### config.mk
export PLATFORM = asap7
export DESIGN_NAME = uart_rx_flat
export DESIGN_NICKNAME = d
export VERILOG_FILES = /design/src/rtl/uart_rx_if.sv /design/src/rtl/uart_rx.sv /design/src/flat_wrapper.sv
export SDC_FILE = /design/constraint.sdc
export NUM_CORES = 1
export LEC_CHECK = 0
export BUFFER_PORTS_ARGS = -buffer_cell BUFx2_ASAP7_75t_R
export CORE_MARGIN = 1
export CORE_UTILIZATION = 35
export CORNER = BC
export CTS_CLUSTER_SIZE = 30
export DETAILED_ROUTE_END_ITERATION = 12
export HOLD_SLACK_MARGIN = 6.0
export PLACE_DENSITY = 0.63
export RECOVER_POWER = 100
export SLEW_MARGIN = 15
export SYNTH_ARGS = -nofsm -noshare
export SYNTH_HDL_FRONTEND = slang
export SYNTH_SLANG_ARGS = --single-unit
export TNS_END_PERCENT = 30
### constraint.sdc
# times in ps, capacitances in fF
create_clock -name i_clk -period 350 [get_ports i_clk]
set_input_delay 17.5 -clock i_clk [delete_from_list [all_inputs] [get_ports i_clk]]
set_output_delay 17.5 -clock i_clk [all_outputs]
set_load 10 [all_outputs]
### src/rtl/uart_rx_if.sv
// Byte-side and line-side signals of the UART receiver. The slave modport is
// the receiver itself; the master modport is the pin driver and byte consumer.
interface uart_rx_if;
  logic       i_rx_serial;
  logic       o_rx_dv;
  logic [7:0] o_rx_byte;
  logic       o_rx_active;
  logic       o_rx_frame_err;
  logic       o_rx_parity_err;

  modport slave (
    input  i_rx_serial,
    output o_rx_dv, o_rx_byte, o_rx_active, o_rx_frame_err, o_rx_parity_err
  );

  modport master (
    output i_rx_serial,
    input  o_rx_dv, o_rx_byte, o_rx_active, o_rx_frame_err, o_rx_parity_err
  );
endinterface

### src/rtl/uart_rx.sv
// UART receiver, 8N1 with mid-bit sampling and a break-safe stop-bit error path.
// Define UART_RX_PARITY_EN to add one parity bit (sense set by PARITY_ODD).
module uart_rx #(
  parameter int BAUD_RATE       = 9600,
  parameter int CLOCK_FREQUENCY = 100_000_000,
  parameter int PARITY_ODD      = 0
) (
  input  logic     i_clk,
  input  logic     i_rstn,
  uart_rx_if.slave bus
);
  localparam int CLKS_PER_BIT = CLOCK_FREQUENCY / BAUD_RATE;
  localparam int HALF_BIT     = CLKS_PER_BIT / 2;
  localparam int CNT_W        = $clog2(CLKS_PER_BIT);

  localparam logic [CNT_W-1:0] CNT_MID  = CNT_W'(CLKS_PER_BIT - 1);
  localparam logic [CNT_W-1:0] CNT_HALF = CNT_W'(HALF_BIT - 1);

  localparam logic [2:0] S_IDLE   = 3'd0;
  localparam logic [2:0] S_START  = 3'd1;
  localparam logic [2:0] S_DATA   = 3'd2;
  localparam logic [2:0] S_PARITY = 3'd3;
  localparam logic [2:0] S_STOP   = 3'd4;
  localparam logic [2:0] S_BREAK  = 3'd5;

  // Too few clocks per bit leaves no room for a half-bit start check.
  if (CLKS_PER_BIT < 4 || PARITY_ODD < 0 || PARITY_ODD > 1) begin : g_cfg_err
    $error("uart_rx: CLKS_PER_BIT must be >= 4 and PARITY_ODD must be 0 or 1");
  end

  logic             rx_meta_q, rx_s_q;
  logic [2:0]       state_q, state_d;
  logic [CNT_W-1:0] clk_cnt_q, clk_cnt_d;
  logic [2:0]       bit_idx_q, bit_idx_d;
  logic [7:0]       shift_q, shift_d;
  logic [7:0]       byte_q, byte_d;
  logic             dv_q, dv_d;
  logic             active_q, active_d;
  logic             ferr_q, ferr_d;
  logic             perr_q, perr_d;
`ifdef UART_RX_PARITY_EN
  localparam logic PAR_ODD = (PARITY_ODD != 0);
  logic             par_bad_q, par_bad_d;
`endif

  wire mid_bit = (clk_cnt_q == CNT_MID);

  always_comb begin
    state_d   = state_q;
    clk_cnt_d = clk_cnt_q + CNT_W'(1);
    bit_idx_d = bit_idx_q;
    shift_d   = shift_q;
    byte_d    = byte_q;
    dv_d      = 1'b0;
    ferr_d    = 1'b0;
    perr_d    = 1'b0;
    active_d  = active_q;
`ifdef UART_RX_PARITY_EN
    par_bad_d = par_bad_q;
`endif
    case (state_q)
      S_IDLE: begin
        clk_cnt_d = '0;
        bit_idx_d = '0;
        active_d  = 1'b0;
        if (!rx_s_q) begin
          state_d  = S_START;
          active_d = 1'b1;
        end
      end
      S_START: begin
        if (clk_cnt_q == CNT_HALF) begin
          clk_cnt_d = '0;
          if (!rx_s_q) begin
            state_d = S_DATA;
          end else begin
            // Line went back high before mid-start: treat as noise.
            state_d  = S_IDLE;
            active_d = 1'b0;
          end
        end
      end
      S_DATA: begin
        if (mid_bit) begin
          clk_cnt_d          = '0;
          shift_d[bit_idx_q] = rx_s_q;
          if (bit_idx_q == 3'd7) begin
            bit_idx_d = '0;
`ifdef UART_RX_PARITY_EN
            state_d   = S_PARITY;
`else
            state_d   = S_STOP;
`endif
          end else begin
            bit_idx_d = bit_idx_q + 3'd1;
          end
        end
      end
`ifdef UART_RX_PARITY_EN
      S_PARITY: begin
        if (mid_bit) begin
          clk_cnt_d = '0;
          par_bad_d = rx_s_q ^ (^shift_q) ^ PAR_ODD;
          state_d   = S_STOP;
        end
      end
`endif
      S_STOP: begin
        if (mid_bit) begin
          clk_cnt_d = '0;
          if (rx_s_q) begin
            // Leave half a bit early so a back-to-back start edge is caught.
            state_d  = S_IDLE;
            active_d = 1'b0;
`ifdef UART_RX_PARITY_EN
            if (par_bad_q) begin
              perr_d = 1'b1;
            end else begin
              dv_d   = 1'b1;
              byte_d = shift_q;
            end
`else
            dv_d   = 1'b1;
            byte_d = shift_q;
`endif
          end else begin
            ferr_d  = 1'b1;
            state_d = S_BREAK;
          end
        end
      end
      S_BREAK: begin
        clk_cnt_d = '0;
        if (rx_s_q) begin
          state_d  = S_IDLE;
          active_d = 1'b0;
        end
      end
      default: begin
        state_d   = S_IDLE;
        clk_cnt_d = '0;
        bit_idx_d = '0;
        active_d  = 1'b0;
      end
    endcase
  end

  always_ff @(posedge i_clk or negedge i_rstn) begin
    if (!i_rstn) begin
      rx_meta_q <= 1'b1;
      rx_s_q    <= 1'b1;
      state_q   <= S_IDLE;
      clk_cnt_q <= '0;
      bit_idx_q <= '0;
      shift_q   <= '0;
      byte_q    <= '0;
      dv_q      <= 1'b0;
      active_q  <= 1'b0;
      ferr_q    <= 1'b0;
      perr_q    <= 1'b0;
`ifdef UART_RX_PARITY_EN
      par_bad_q <= 1'b0;
`endif
    end else begin
      rx_meta_q <= bus.i_rx_serial;
      rx_s_q    <= rx_meta_q;
      state_q   <= state_d;
      clk_cnt_q <= clk_cnt_d;
      bit_idx_q <= bit_idx_d;
      shift_q   <= shift_d;
      byte_q    <= byte_d;
      dv_q      <= dv_d;
      active_q  <= active_d;
      ferr_q    <= ferr_d;
      perr_q    <= perr_d;
`ifdef UART_RX_PARITY_EN
      par_bad_q <= par_bad_d;
`endif
    end
  end

  assign bus.o_rx_dv         = dv_q;
  assign bus.o_rx_byte       = byte_q;
  assign bus.o_rx_active     = active_q;
  assign bus.o_rx_frame_err  = ferr_q;
  assign bus.o_rx_parity_err = perr_q;
endmodule

### src/flat_wrapper.sv
// flat-port wrapper written by rule: the top's interface ports become plain ports
module uart_rx_flat 
#(
  parameter int BAUD_RATE       = 9600,
  parameter int CLOCK_FREQUENCY = 100_000_000,
  parameter int PARITY_ODD      = 0
)
  (i_clk, i_rstn, bus_i_rx_serial, bus_o_rx_dv, bus_o_rx_byte, bus_o_rx_active, bus_o_rx_frame_err, bus_o_rx_parity_err);
  uart_rx_if bus_i ();
  input  logic i_clk;
  input  logic i_rstn;
  input wire logic [$bits(bus_i.i_rx_serial)-1:0] bus_i_rx_serial;
  output wire logic [$bits(bus_i.o_rx_dv)-1:0] bus_o_rx_dv;
  output wire logic [$bits(bus_i.o_rx_byte)-1:0] bus_o_rx_byte;
  output wire logic [$bits(bus_i.o_rx_active)-1:0] bus_o_rx_active;
  output wire logic [$bits(bus_i.o_rx_frame_err)-1:0] bus_o_rx_frame_err;
  output wire logic [$bits(bus_i.o_rx_parity_err)-1:0] bus_o_rx_parity_err;
  assign bus_i.i_rx_serial = bus_i_rx_serial;
  assign bus_o_rx_dv = bus_i.o_rx_dv;
  assign bus_o_rx_byte = bus_i.o_rx_byte;
  assign bus_o_rx_active = bus_i.o_rx_active;
  assign bus_o_rx_frame_err = bus_i.o_rx_frame_err;
  assign bus_o_rx_parity_err = bus_i.o_rx_parity_err;
  uart_rx #(.BAUD_RATE(BAUD_RATE), .CLOCK_FREQUENCY(CLOCK_FREQUENCY), .PARITY_ODD(PARITY_ODD)) u_core (.i_clk(i_clk), .i_rstn(i_rstn), .bus(bus_i));
endmodule
# Yosys cells after proc, flatten, opt, wreduce, memory -nomap -nowiden
# Cells that the tools add are included.
[totals]
register_bits = 41
latch_bits = 0
mem_bits_rw = 0
rom_bits = 0
input_bits = 3
out_inout_bits = 12
word_cells = 66
n_memories = 0
[op_classes]
addsub = 2
n_mul = 0
n_div = 0
order_cmp = 2
eq_ne = 13
shift = 0
muxes = 28
bitwise_logic = 2
reduce_logical = 9
[op_table]
columns = ["op", "count"]
rows = [
  ["14-bit two-way mux", 2],
  ["14-bit one-hot mux with 2 select lines", 1],
  ["3-bit two-way mux", 9],
  ["3-bit one-hot mux with 5 select lines", 1],
  ["14-bit by 1-bit adder with 14-bit output (second input constant)", 1],
  ["14-bit by 13-bit equality test with 1-bit output (second input constant)", 1],
  ["14-bit equality test (second input constant)", 1],
  ["1-bit two-way mux", 10],
  ["2-bit by 1-bit inequality test with 1-bit output (second input constant)", 5],
  ["3-bit equality test (second input constant)", 3],
  ["8-bit bitwise mux", 1],
  ["3-bit one-hot mux with 2 select lines", 1],
  ["3-bit AND reduction", 2],
  ["6-bit AND reduction", 1],
  ["1-bit one-hot mux with 5 select lines", 1],
  ["3-bit by 4-bit < comparator with 1-bit output (second input constant)", 1],
  ["2-bit AND reduction", 2],
  ["3-bit by 1-bit adder with 3-bit output (second input constant)", 1],
  ["1-bit demux with 3-bit select", 1],
  ["3-bit by 1-bit equality test with 1-bit output (second input constant)", 1],
  ["3-bit by 2-bit equality test with 1-bit output (second input constant)", 1],
  ["3-bit by 1-bit greater-or-equal comparator with 1-bit output (second input constant)", 1],
  ["3-bit zero test", 1],
  ["3-bit OR reduction", 1],
  ["other kinds (5)", 6],
]

# Logic depth before layout (Yosys ltp)
# Gate-level depths: netlist (run 1).
[depth]
ltp_word = 5
mapped_depth = 7
depth_no_buf = 5

# Worst setup path before layout (run 1)
# Ideal clock, no wire load.
[synth_timing]
path_kind = "reg2reg"
start = "register u_core.clk_cnt_q[1]"
end = "register u_core.clk_cnt_q[13]"
setup_ps = 14.5
arrival_time_ps = 205.8
required_time_ps = 335.5
slack_ps = 129.6
path_stages_with_launch = 6
n_path_buf = 0
synth_period_minus_slack_ps = 220.4
path_cell_list = "DFFASRHQNx1 > OR5x1 > OR5x1 > OR3x1 > XOR2x2 > AND2x4"
[synth_between]
elab_chain_len = 3
elab_cells_between_ends = 6
classes_between = "add/sub: 1; eq/ne: 2; mux: 3"
[synth_rtl]
columns = ["item", "line", "rtl"]
rows = [
  ["start, declared", "uart_rx.sv:33", "logic [CNT_W-1:0] clk_cnt_q, clk_cnt_d;"],
  ["start signal, assigned", "uart_rx.sv:168", "clk_cnt_q <= clk_cnt_d;"],
  ["14-bit by 1-bit adder with 14-bit output, or another cell as far along", "uart_rx.sv:50", "clk_cnt_d = clk_cnt_q + CNT_W'(1);"],
  ["14-bit two-way mux, on equally long branches", "uart_rx.sv:72, uart_rx.sv:84, uart_rx.sv:109", ""],
  ["14-bit one-hot mux with 2 select lines (*)", "uart_rx.sv:61", "case (state_q)"],
  ["net u_core.clk_cnt_d[13]", "uart_rx.sv:33", ""],
]
# Mark *: on every way through the listed nets, which the timed path passes. The rest lies on a longest branch.
# A chain may end at the register's enable or synchronous reset.

# Worst setup path in the final report (run 1)
[layout_timing]
start = "register u_core.clk_cnt_q[0]"
end = "register u_core.clk_cnt_q[8]"
# Same word-level chain as after synthesis.

==> results.json, run 1 <==
{
  "status": "complete, no violations",
  "via_per_inst": 5.92,
  "criticalPathCategory": "reg -> reg",
  "cts_sinks": 41,
  "setup_violations": 0,
  "netlist_area_um2": 31.4,
  "cts-root-buf": "BUFx2",
  "fin_setup_tns_ps": 0,
  "total_leakage_power_nw": 17.2,
  "placedCellCount": 324,
  "fin_util_pct": 42.3,
  "synth_area_per_cell_um2": 0.149,
  "num_antenna_cells": 0,
  "tightest_slew_ps": 135,
  "slew_headroom_pct": 57.7,
  "drt_drc_violations_left": 0,
  "synth_area_leaders": "DFFASRHQNx1 (50%), AND2x2 (5.3%), NAND2x1 (5.0%)",
  "grt_util_all_layers_pct": 4.66,
  "die-area_um2": 131,
  "endpoint_kind": "flop",
  "hold_violations": 0,
  "drt_iter0_markers": 23,
  "power_density_nw_per_um2": 6280,
  "min_period_ps": 256,
  "post-route-period-util_pct": 73.1,
  "fmax_ghz": 3.91,
  "cts_max_level": 2,
  "syn_inst": 210,
  "synth_top_area_share_pct": 49.6,
  "grt_pass1_wl_um": 821,
  "whs_ps": 9.01,
  "pin_count": 15,
  "avgRoutedWirePerCell_um": 1.43,
  "fin_ws_ps": 94.3,
  "synth_async_sr_flop_share_pct": 100,
  "dp_slack_ps": 113,
  "routed_wl_um": 480,
  "totalPowerFinal_mw": 0.229,
  "crit_required_ps": 388,
  "post_layout_nonfiller_instances": 336,
  "initial_utilization_pct": 36.4,
  "min_path_type": "in -> reg",
  "wl_m4_um": 27,
  "post_dp_cell_area_um2": 35.4,
  "clock_latency_ps": 41,
  "ys_warn_count": 1,
  "die_w_um": 11.5,
  "drv_cap": 0,
  "vdd_drop_max_uv": 1530,
  "areaGrowthSynthToFinish_pct": 16.4,
  "rsz0062_at_grt": "no",
  "grt_remaining_overflow": 0,
  "grt_pass1_vias": 1809,
  "fin_nets": 270,
  "crit_path_start_kind": "flop",
  "cts_tree": "done",
  "drive_above_1_share_pct": 23.9,
  "dp_hpwl_um": 349,
  "wl_m3_um": 233,
  "rows": 34,
  "numPortBuffers": 13,
  "m2Wirelength_um": 211,
  "yosys.cell_types.count": 32,
  "numCtsBuffers": 5,
  "path_clk_slew_ps": 29,
  "synth-seq-cells": 41,
  "dieHeight_um": 11.5,
  "synthFlopType": "DFFASRHQNx1",
  "critPathMaxFanout": 14,
  "core_um2": 86.3,
  "final_max_slew_viol_count": 0,
  "dr.pass1.iters": 3,
  "ant_nets": 0,
  "yosysTopAreaCell": "DFFASRHQNx1",
  "gp_congestion": 0.529,
  "finClkSkew_ps": 4.42,
  "post_cts_resized": 0,
  "finalInstanceArea_um2": 36.5,
  "yosysSeqAreaShare_pct": 49.6,
  "arrival_ps": 294,
  "grt_start_max_net_pins": 42,
  "cts.path.max_buffers": 2,
  "num_vias": 1988
}
==> Yosys cell counts, types with 2 or more instances <==
master	n
DFFASRHQNx1	41
INVx1	22
AND2x2	19
NAND2x1	18
AND3x1	16
OR3x1	15
OAI21x1	13
AOI21x1	9
OR5x1	7
OR4x1	6
AO21x1	5
OR2x2	5
BUFx2	4
NOR2x1	4
OA211x2	3
XOR2x2	3
AND4x1	2
AO31x2	2
OA21x2	2
XNOR2x2	2
==> final timing paths <==
check,start,to,slack [ps],cells after the start
setup / recovery,u_core.clk_cnt_q[0],u_core.clk_cnt_q[8],94,5
hold / removal,bus_i_rx_serial,u_core.rx_meta_q,9,4
setup reg to reg,u_core.clk_cnt_q[0],u_core.clk_cnt_q[8],94,5
hold reg to reg,u_core.rx_meta_q,u_core.rx_s_q,31,1
max in group asynchronous,i_rstn,u_core.rx_meta_q,287,2
min in group asynchronous,i_rstn,u_core.bus.o_rx_frame_err,11,2
==> placed cells by master, fill, tap and decap left out, types with 2 or more instances in the layout <==
cell         instances
DFFASRHQNx1         41
TIEHIx1             41
INVx1               22
BUFx2               22
NAND2x1             19
AND2x2              19
AND3x1              16
OR3x1               15
OAI21x1             13
AOI21x1              9
OR5x1                7
OR4x1                6
OR2x2                5
AO21x1               5
NOR2x1               4
XOR2x2               3
OA211x2              3
OA21x2               2
XNOR2x2              2
AND4x1               2
AO31x2               2
==> metal layers <==
metal,vias up,GRT usage [%],share of wire (%)
M1,786,-,-
M2,1123,11.4,44
M3,67,8.92,49
M4,12,1.38,5.6
M5,0,1.12,1.5
M6,0,0,0
M7,-,0,0
==> report_power, final <==
part           leakage (nW)  switching, mW  total (mW)  internal, mW
Sequential             4.24       0.000561       0.103         0.102
Combinational          12.3        0.00970      0.0113       0.00158
Clock                 0.680         0.0610       0.115        0.0541
==> registers in the layout (all words and copies together) (netlist names) <==
register,flops
u_core.bit_idx_q,3
u_core.bus.o_rx_dv,1
u_core.bus.o_rx_frame_err,1
u_core.shift_q,8
u_core.bus.o_rx_active,1
u_core.rx_s_q,1
u_core.clk_cnt_q,14
u_core.state_q,3
u_core.bus.o_rx_byte,8
u_core.rx_meta_q,1
==> final cells by class <==
class | instances | area [µm²]
flip-flops and latches | 41 | 15.5
inverters | 22 | 0.962
well taps | 68 | 1.98
tie cells | 42 | 1.84
fillers | 426 | 49.7
multi-input cells | 138 | 14.1
clock buffers | 7 | 0.773
repair buffers | 17 | 1.24
clock inverters | 1 | 0.102
==> critical path: stages, from the launching register on <==
cell,delay (ps)
DFFASRHQNx1,60
OR4x2,40
OR5x1,44
OAI22x1,26
NAND2x1,36
OA211x2,44
==> cells by family after synthesis <==
group,Yosys count,share of synthesized area [%]
simple gates,97,28.8
flops,41,49.6
compound gates,36,13.7
buf+inv,29,5.11
xor+xnor,5,2.56
other cells,2,0.279
==> repair_timing <==
action | 4_1_cts | 5_1_grt
hold buffers | 4 | 0
setup buffers | 0 | 0
endpoints found under the hold margin | 40 | 0
(Power assumes the default switching activity.)
==> run 2: changes to the inputs <==
--- a/config.mk
+++ b/config.mk
@@ -5,6 +5,7 @@
 export SDC_FILE = /design/constraint.sdc
 export NUM_CORES = 1
 export LEC_CHECK = 0
+export ABC_AREA = 1
 export BUFFER_PORTS_ARGS = -buffer_cell BUFx2_ASAP7_75t_R
 export CORE_MARGIN = 1
 export CORE_UTILIZATION = 35
==> constraint.sdc (replaced) <==
# times in ps, capacitances in fF
create_clock -name i_clk -period 250 [get_ports i_clk]
set_input_delay 12.5 -clock i_clk [delete_from_list [all_inputs] [get_ports i_clk]]
set_output_delay 12.5 -clock i_clk [all_outputs]
set_load 10 [all_outputs]
==> results.json, run 2 <==
{
  "status": "complete, no violations",
  "numPortBuffers": 13,
  "power_frac_seq_pct": 49.1,
  "crit_required_ps": 278,
  "fin_nets": 344,
  "gp_congestion": 0.493,
  "grt_pass1_wl_um": 998,
  "ys_warn_count": 1,
  "cp_top_family": "simple AND/OR/NAND/NOR gates",
  "crit_start": "u_core.clk_cnt_q[0]",
  "layout_commonest_cell": "NOR2x1",
  "fmax_ghz": 4.44,
  "rr_worst_depth": 7,
  "power_density_nw_per_um2": 6790,
  "rsz0062_at_grt": "no",
  "finClkSkew_ps": 3.98,
  "synth-seq-cells": 41,
  "cts_sinks": 41,
  "routed_wl_um": 574,
  "largest_reg_flops": 14,
  "grt_remaining_overflow": 0,
  "max_stage_delay_ps": 54,
  "rows": 38,
  "synthFlopType": "DFFASRHQNx1",
  "hold_violations": 0,
  "initial_utilization_pct": 35.7,
  "fin_setup_tns_ps": 0,
  "post-route-period-util_pct": 90.1,
  "m2Wirelength_um": 243,
  "ant_nets": 0,
  "total_leakage_power_nw": 20.5,
  "setup_violations": 0,
  "drt_iter0_markers": 43,
  "path_clk_slew_ps": 31,
  "yosysSeqAreaShare_pct": 41.1,
  "synth_area_per_cell_um2": 0.136,
  "whs_ps": 15.3,
  "min_path_type": "in -> reg",
  "synth_area_leaders": "DFFASRHQNx1 (41%), NOR2x1 (11%), NAND2x1 (7.4%)",
  "min_period_ps": 225,
  "switchingPower_mw": 0.109,
  "wl_m3_um": 287,
  "die_w_um": 12.4,
  "critPathSlowestCell": "DFFASRHQNx1",
  "rr_endpoint": "u_core.clk_cnt_q[11]",
  "dieHeight_um": 12.4,
  "netlist_area_um2": 37.8,
  "cp_num_cells": 7,
  "totalPowerFinal_mw": 0.292,
  "core_um2": 106,
  "drt_drc_violations_left": 0,
  "tightest_slew_ps": 84.5,
  "min-delay-start": "bus_i_rx_serial",
  "clock_latency_ps": 41,
  "dp_hpwl_um": 444,
  "avgRoutedWirePerCell_um": 1.37,
  "slew_headroom_pct": 73.6,
  "arrival_ps": 253,
  "synth_top_area_share_pct": 41.1,
  "layout_common_cells": "NOR2x1 (47), INVx1 (46), DFFASRHQNx1 (41), TIEHIx1 (41), NAND2x1 (33)",
  "final_max_slew_viol_count": 0,
  "reg2reg_from": "u_core.clk_cnt_q[0]",
  "clkPwrFrac_pct": 43.6,
  "grt_util_all_layers_pct": 4.98,
  "intPower_mw": 0.184,
  "placedCellCount": 402,
  "yosys.cell_types.count": 28,
  "crit_path_start_kind": "flop",
  "drive_above_1_share_pct": 20.2,
  "worstPathCellList": "NOR2x2 > NAND2x1 > INVx4 > NAND3x2 > AOI21x1 > BUFx3 > NOR3x1",
  "p_sw_share_pct": 37.1,
  "synth_async_sr_flop_share_pct": 100,
  "critPathMaxFanout": 9,
  "pin_count": 15,
  "cts_max_level": 2,
  "synth_commonest_cells": "INVx1 (46), NOR2x1 (46), DFFASRHQNx1 (41)",
  "yosysTopAreaCell": "DFFASRHQNx1",
  "criticalPathCategory": "reg -> reg",
  "dr.pass1.iters": 2,
  "post_dp_cell_area_um2": 42.0,
  "num_antenna_cells": 0,
  "cts.path.max_buffers": 2,
  "vdd_drop_max_uv": 2120,
  "num_vias": 2249,
  "via_per_inst": 5.38,
  "die-area_um2": 154,
  "endpoint_kind": "flop",
  "cp_num_buf_inv": 2,
  "top_register": "u_core.clk_cnt_q",
  "syn_inst": 278,
  "drv_cap": 0,
  "finalInstanceArea_um2": 43.0,
  "hold_path_end": "u_core.rx_meta_q",
  "wl_m4_um": 34,
  "combPwrFrac_pct": 7.3,
  "nFillCells": 556,
  "areaGrowthSynthToFinish_pct": 13.8,
  "worstHoldPathCells": 5,
  "numCtsBuffers": 5,
  "grt_start_max_net_pins": 25,
  "cts_tree": "done",
  "reg2reg_slack_ps": 25,
  "grt_pass1_vias": 2190,
  "cts-root-buf": "BUFx2",
  "post_layout_nonfiller_instances": 418
}
[run 2: area by class of cell]
cell class	instances	area, µm²	share of cell area [%]
Multi-Input combinational cell	174	18.5	43.0
Sequential cell	41	15.5	36.1
Inverter	51	2.36	5.49
Tap cell	76	2.22	5.15
Timing Repair Buffer	26	1.95	4.54
Tie cell	42	1.84	4.27
Clock buffer	5	0.365	0.847
Clock inverter	3	0.262	0.610
[run 2: how the worst max path moves through the flow]
stage                                    endpoint  slack (ps)
after floorplan           u_core.bus.o_rx_byte[7]          54
after global placement       u_core.clk_cnt_q[13]          41
after detailed placement     u_core.clk_cnt_q[13]          39
after CTS                    u_core.clk_cnt_q[13]          31
after global routing         u_core.clk_cnt_q[11]          16
final                        u_core.clk_cnt_q[11]          25
[run 2: metrics by stage]
step           util (%)  setup slack [ps]
2_1_floorplan         -              53.8
3_3_place_gp       39.7              41.2
3_5_place_dp       39.7              38.8
4_1_cts            40.8              31.3
5_1_grt            40.7              15.6
6_report           40.7              24.8
[run 2: kinds of logic after synthesis]
| logic type | share of synthesized area [%] |
|---|---|
| AOI/OAI and AO/OA | 11.8 |
| xor gates and xnor gates | 2.97 |
| DFF | 41.1 |
| other | 0.231 |
| and+or+nand+nor | 34.4 |
| buffers and inverters | 9.41 |
[run 2: power by group through the flow]
stage                     clock, mW  combinational [mW]  sequential, mW
after floorplan                   0              0.0124           0.148
after global placement            0              0.0190           0.148
after detailed placement          0              0.0191           0.149
after CTS                     0.130              0.0218           0.144
after global routing          0.138              0.0230           0.144
final                         0.127              0.0213           0.144
[run 2: routing by layer]
metal | global-route usage (%) | part of all wire (%)
M2 | 11.3 | 42
M3 | 10.3 | 50
M4 | 1.58 | 5.9
M5 | 1.17 | 1.4
M6 | 0 | 0
M7 | 0 | 0
[run 2: timing repair]
action / in CTS / in global routing
hold buffers: 8 / 0
setup buffers: 0 / 0
endpoints found under the hold margin: 25 / 0
resized for setup: 0 / 0
[run 2: tightest hold or removal path: cells and delay by family]
family                 cells  cell delay, ps
buffers and inverters      5              58
==> run 3: changes to the inputs <==
--- a/config.mk
+++ b/config.mk
@@ -7,6 +7,7 @@
 export LEC_CHECK = 0
 export ABC_AREA = 1
 export BUFFER_PORTS_ARGS = -buffer_cell BUFx2_ASAP7_75t_R
+export CORE_ASPECT_RATIO = 0.7
 export CORE_MARGIN = 1
 export CORE_UTILIZATION = 35
 export CORNER = BC
==> results.json, run 3 (synthesized netlist as in run 2, its figures left out) <==
{
  "grt_util_all_layers_pct": 4.99,
  "rsz0062_at_grt": "no",
  "worstPathCellList": "NOR2x2 > NAND2x2 > INVx4 > NAND3x1 > NOR2x2 > NOR2x1 > AO21x2",
  "num_antenna_cells": 0,
  "gp_congestion": 0.551,
  "cts-root-buf": "BUFx4",
  "initial_utilization_pct": 36.5,
  "setup_violations": 0,
  "numCtsBuffers": 5,
  "grt_pass1_vias": 2084,
  "drv_cap": 0,
  "fin_ws_ps": 23.0,
  "finClkSkew_ps": 2.70,
  "core_um2": 104,
  "layout_common_cells": "INVx1 (47), NOR2x1 (46), DFFASRHQNx1 (41), TIEHIx1 (41), NAND2x1 (32)",
  "dp_slack_ps": 36.4,
  "fin_setup_tns_ps": 0,
  "final_max_slew_viol_count": 0,
  "vdd_drop_max_uv": 2210,
  "areaGrowthSynthToFinish_pct": 12.8,
  "power_density_nw_per_um2": 7600,
  "fin_util_pct": 41.2,
  "dr.pass1.iters": 2,
  "criticalPathCategory": "reg -> reg",
  "crit_top_cell": "NOR2x2",
  "rr_worst_depth": 7,
  "min_path_type": "in -> async",
  "dieHeight_um": 10.7,
  "via_per_inst": 5.58,
  "status": "complete, no violations",
  "pin_count": 15,
  "dp_hpwl_um": 447,
  "nFillCells": 539,
  "tightest_slew_ps": 75.7,
  "post-route-period-util_pct": 90.8,
  "ant_nets": 0,
  "crit_required_ps": 279,
  "grt_pass1_wl_um": 976,
  "arrival_ps": 256,
  "drt_iter0_markers": 52,
  "clock_latency_ps": 42,
  "die_w_um": 14.4,
  "critPathSlowestCell": "DFFASRHQNx1",
  "path_clk_slew_ps": 18,
  "fmax_ghz": 4.40,
  "hold_violations": 0,
  "finalInstanceArea_um2": 42.6,
  "drive_above_1_share_pct": 19.8,
  "max_stage_delay_ps": 52,
  "fin_nets": 342,
  "cts_sinks": 41,
  "rr_endpoint": "u_core.bus.o_rx_byte[1]",
  "drt_drc_violations_left": 0,
  "numPortBuffers": 13,
  "top_register": "u_core.clk_cnt_q",
  "layout_commonest_cell": "INVx1",
  "endpoint_kind": "flop",
  "crit_path_start_kind": "flop",
  "post_cts_resized": 0,
  "cts.path.max_buffers": 2,
  "rows": 31,
  "whs_ps": 11.6,
  "grt_start_max_net_pins": 25,
  "reg2reg_slack_ps": 23,
  "slew_headroom_pct": 76.3,
  "cts_max_level": 2,
  "critPathMaxFanout": 17,
  "min_period_ps": 227,
  "largest_reg_flops": 14,
  "cts_tree": "done",
  "die-area_um2": 154,
  "total_leakage_power_nw": 20.6,
  "num_vias": 2238,
  "routed_wl_um": 577,
  "grt_remaining_overflow": 0,
  "post_dp_cell_area_um2": 41.5,
  "avgRoutedWirePerCell_um": 1.44,
  "reg2reg_from": "u_core.clk_cnt_q[0]"
}
run 3: cell count changes in the layout (fill, tap and decap cells not counted), sizes merged:
cell	before	now
BUF	31	30
INV	54	52
run 3: worst max path at each step:
stage	from	endpoint	slack [ps]
global placement	u_core.clk_cnt_q[8]	u_core.clk_cnt_q[13]	39
detailed placement	u_core.clk_cnt_q[8]	u_core.clk_cnt_q[13]	36
floorplan	u_core.clk_cnt_q[0]	u_core.bus.o_rx_byte[7]	54
finish	u_core.clk_cnt_q[0]	u_core.bus.o_rx_byte[1]	23
CTS	u_core.clk_cnt_q[8]	u_core.clk_cnt_q[11]	34
global route	u_core.state_q[1]	u_core.clk_cnt_q[13]	15
run 3: layout make-up:
class	instances	area [µm²]	area share (%)
Clock buffer	6	0.744	1.74
Clock inverter	1	0.0729	0.171
Inverter	51	2.35	5.51
Multi-Input combinational cell	174	18.5	43.4
Sequential cell	41	15.5	36.5
Tap cell	62	1.81	4.24
Tie cell	42	1.84	4.31
Timing Repair Buffer	24	1.79	4.21
run 3: layer usage:
metal / up-vias / routed length (µm) / track usage, %
M5: 0 / 7 / 0.891
M3: 57 / 233 / 8.49
M6: 0 / 0 / 0
M7: - / 0 / 0
M1: 928 / - / -
M2: 1243 / 293 / 13.1
M4: 10 / 42 / 1.89
run 3: what timing repair did:
action                     4_1_cts  5_1_grt
setup buffers                    0        0
hold buffers                     7        0
setup endpoints to repair        0        0
hold endpoints to repair        18        0
run 3: stage by stage:
step                total power, mW  instances
finish                        0.324        401
CTS                           0.328        401
detailed placement            0.167        387
global placement              0.167        387
global route                  0.336        401
floorplan                     0.161        318
run 3: critical path, delay by kind of cell (launching register included):
family / cells / cell delay [ps]
AND/OR/NAND/NOR: 5 / 131
buffers and inverters: 1 / 8
AO/OA/AOI/OAI: 1 / 14
flip-flops: 1 / 52
run 3: where the power goes:
| group | internal, mW | switching [mW] |
|---|---|---|
| Clock | 0.0771 | 0.0817 |
| Combinational | 0.00425 | 0.0168 |
| Sequential | 0.144 | 0.000346 |
| Total | 0.225 | 0.0989 |
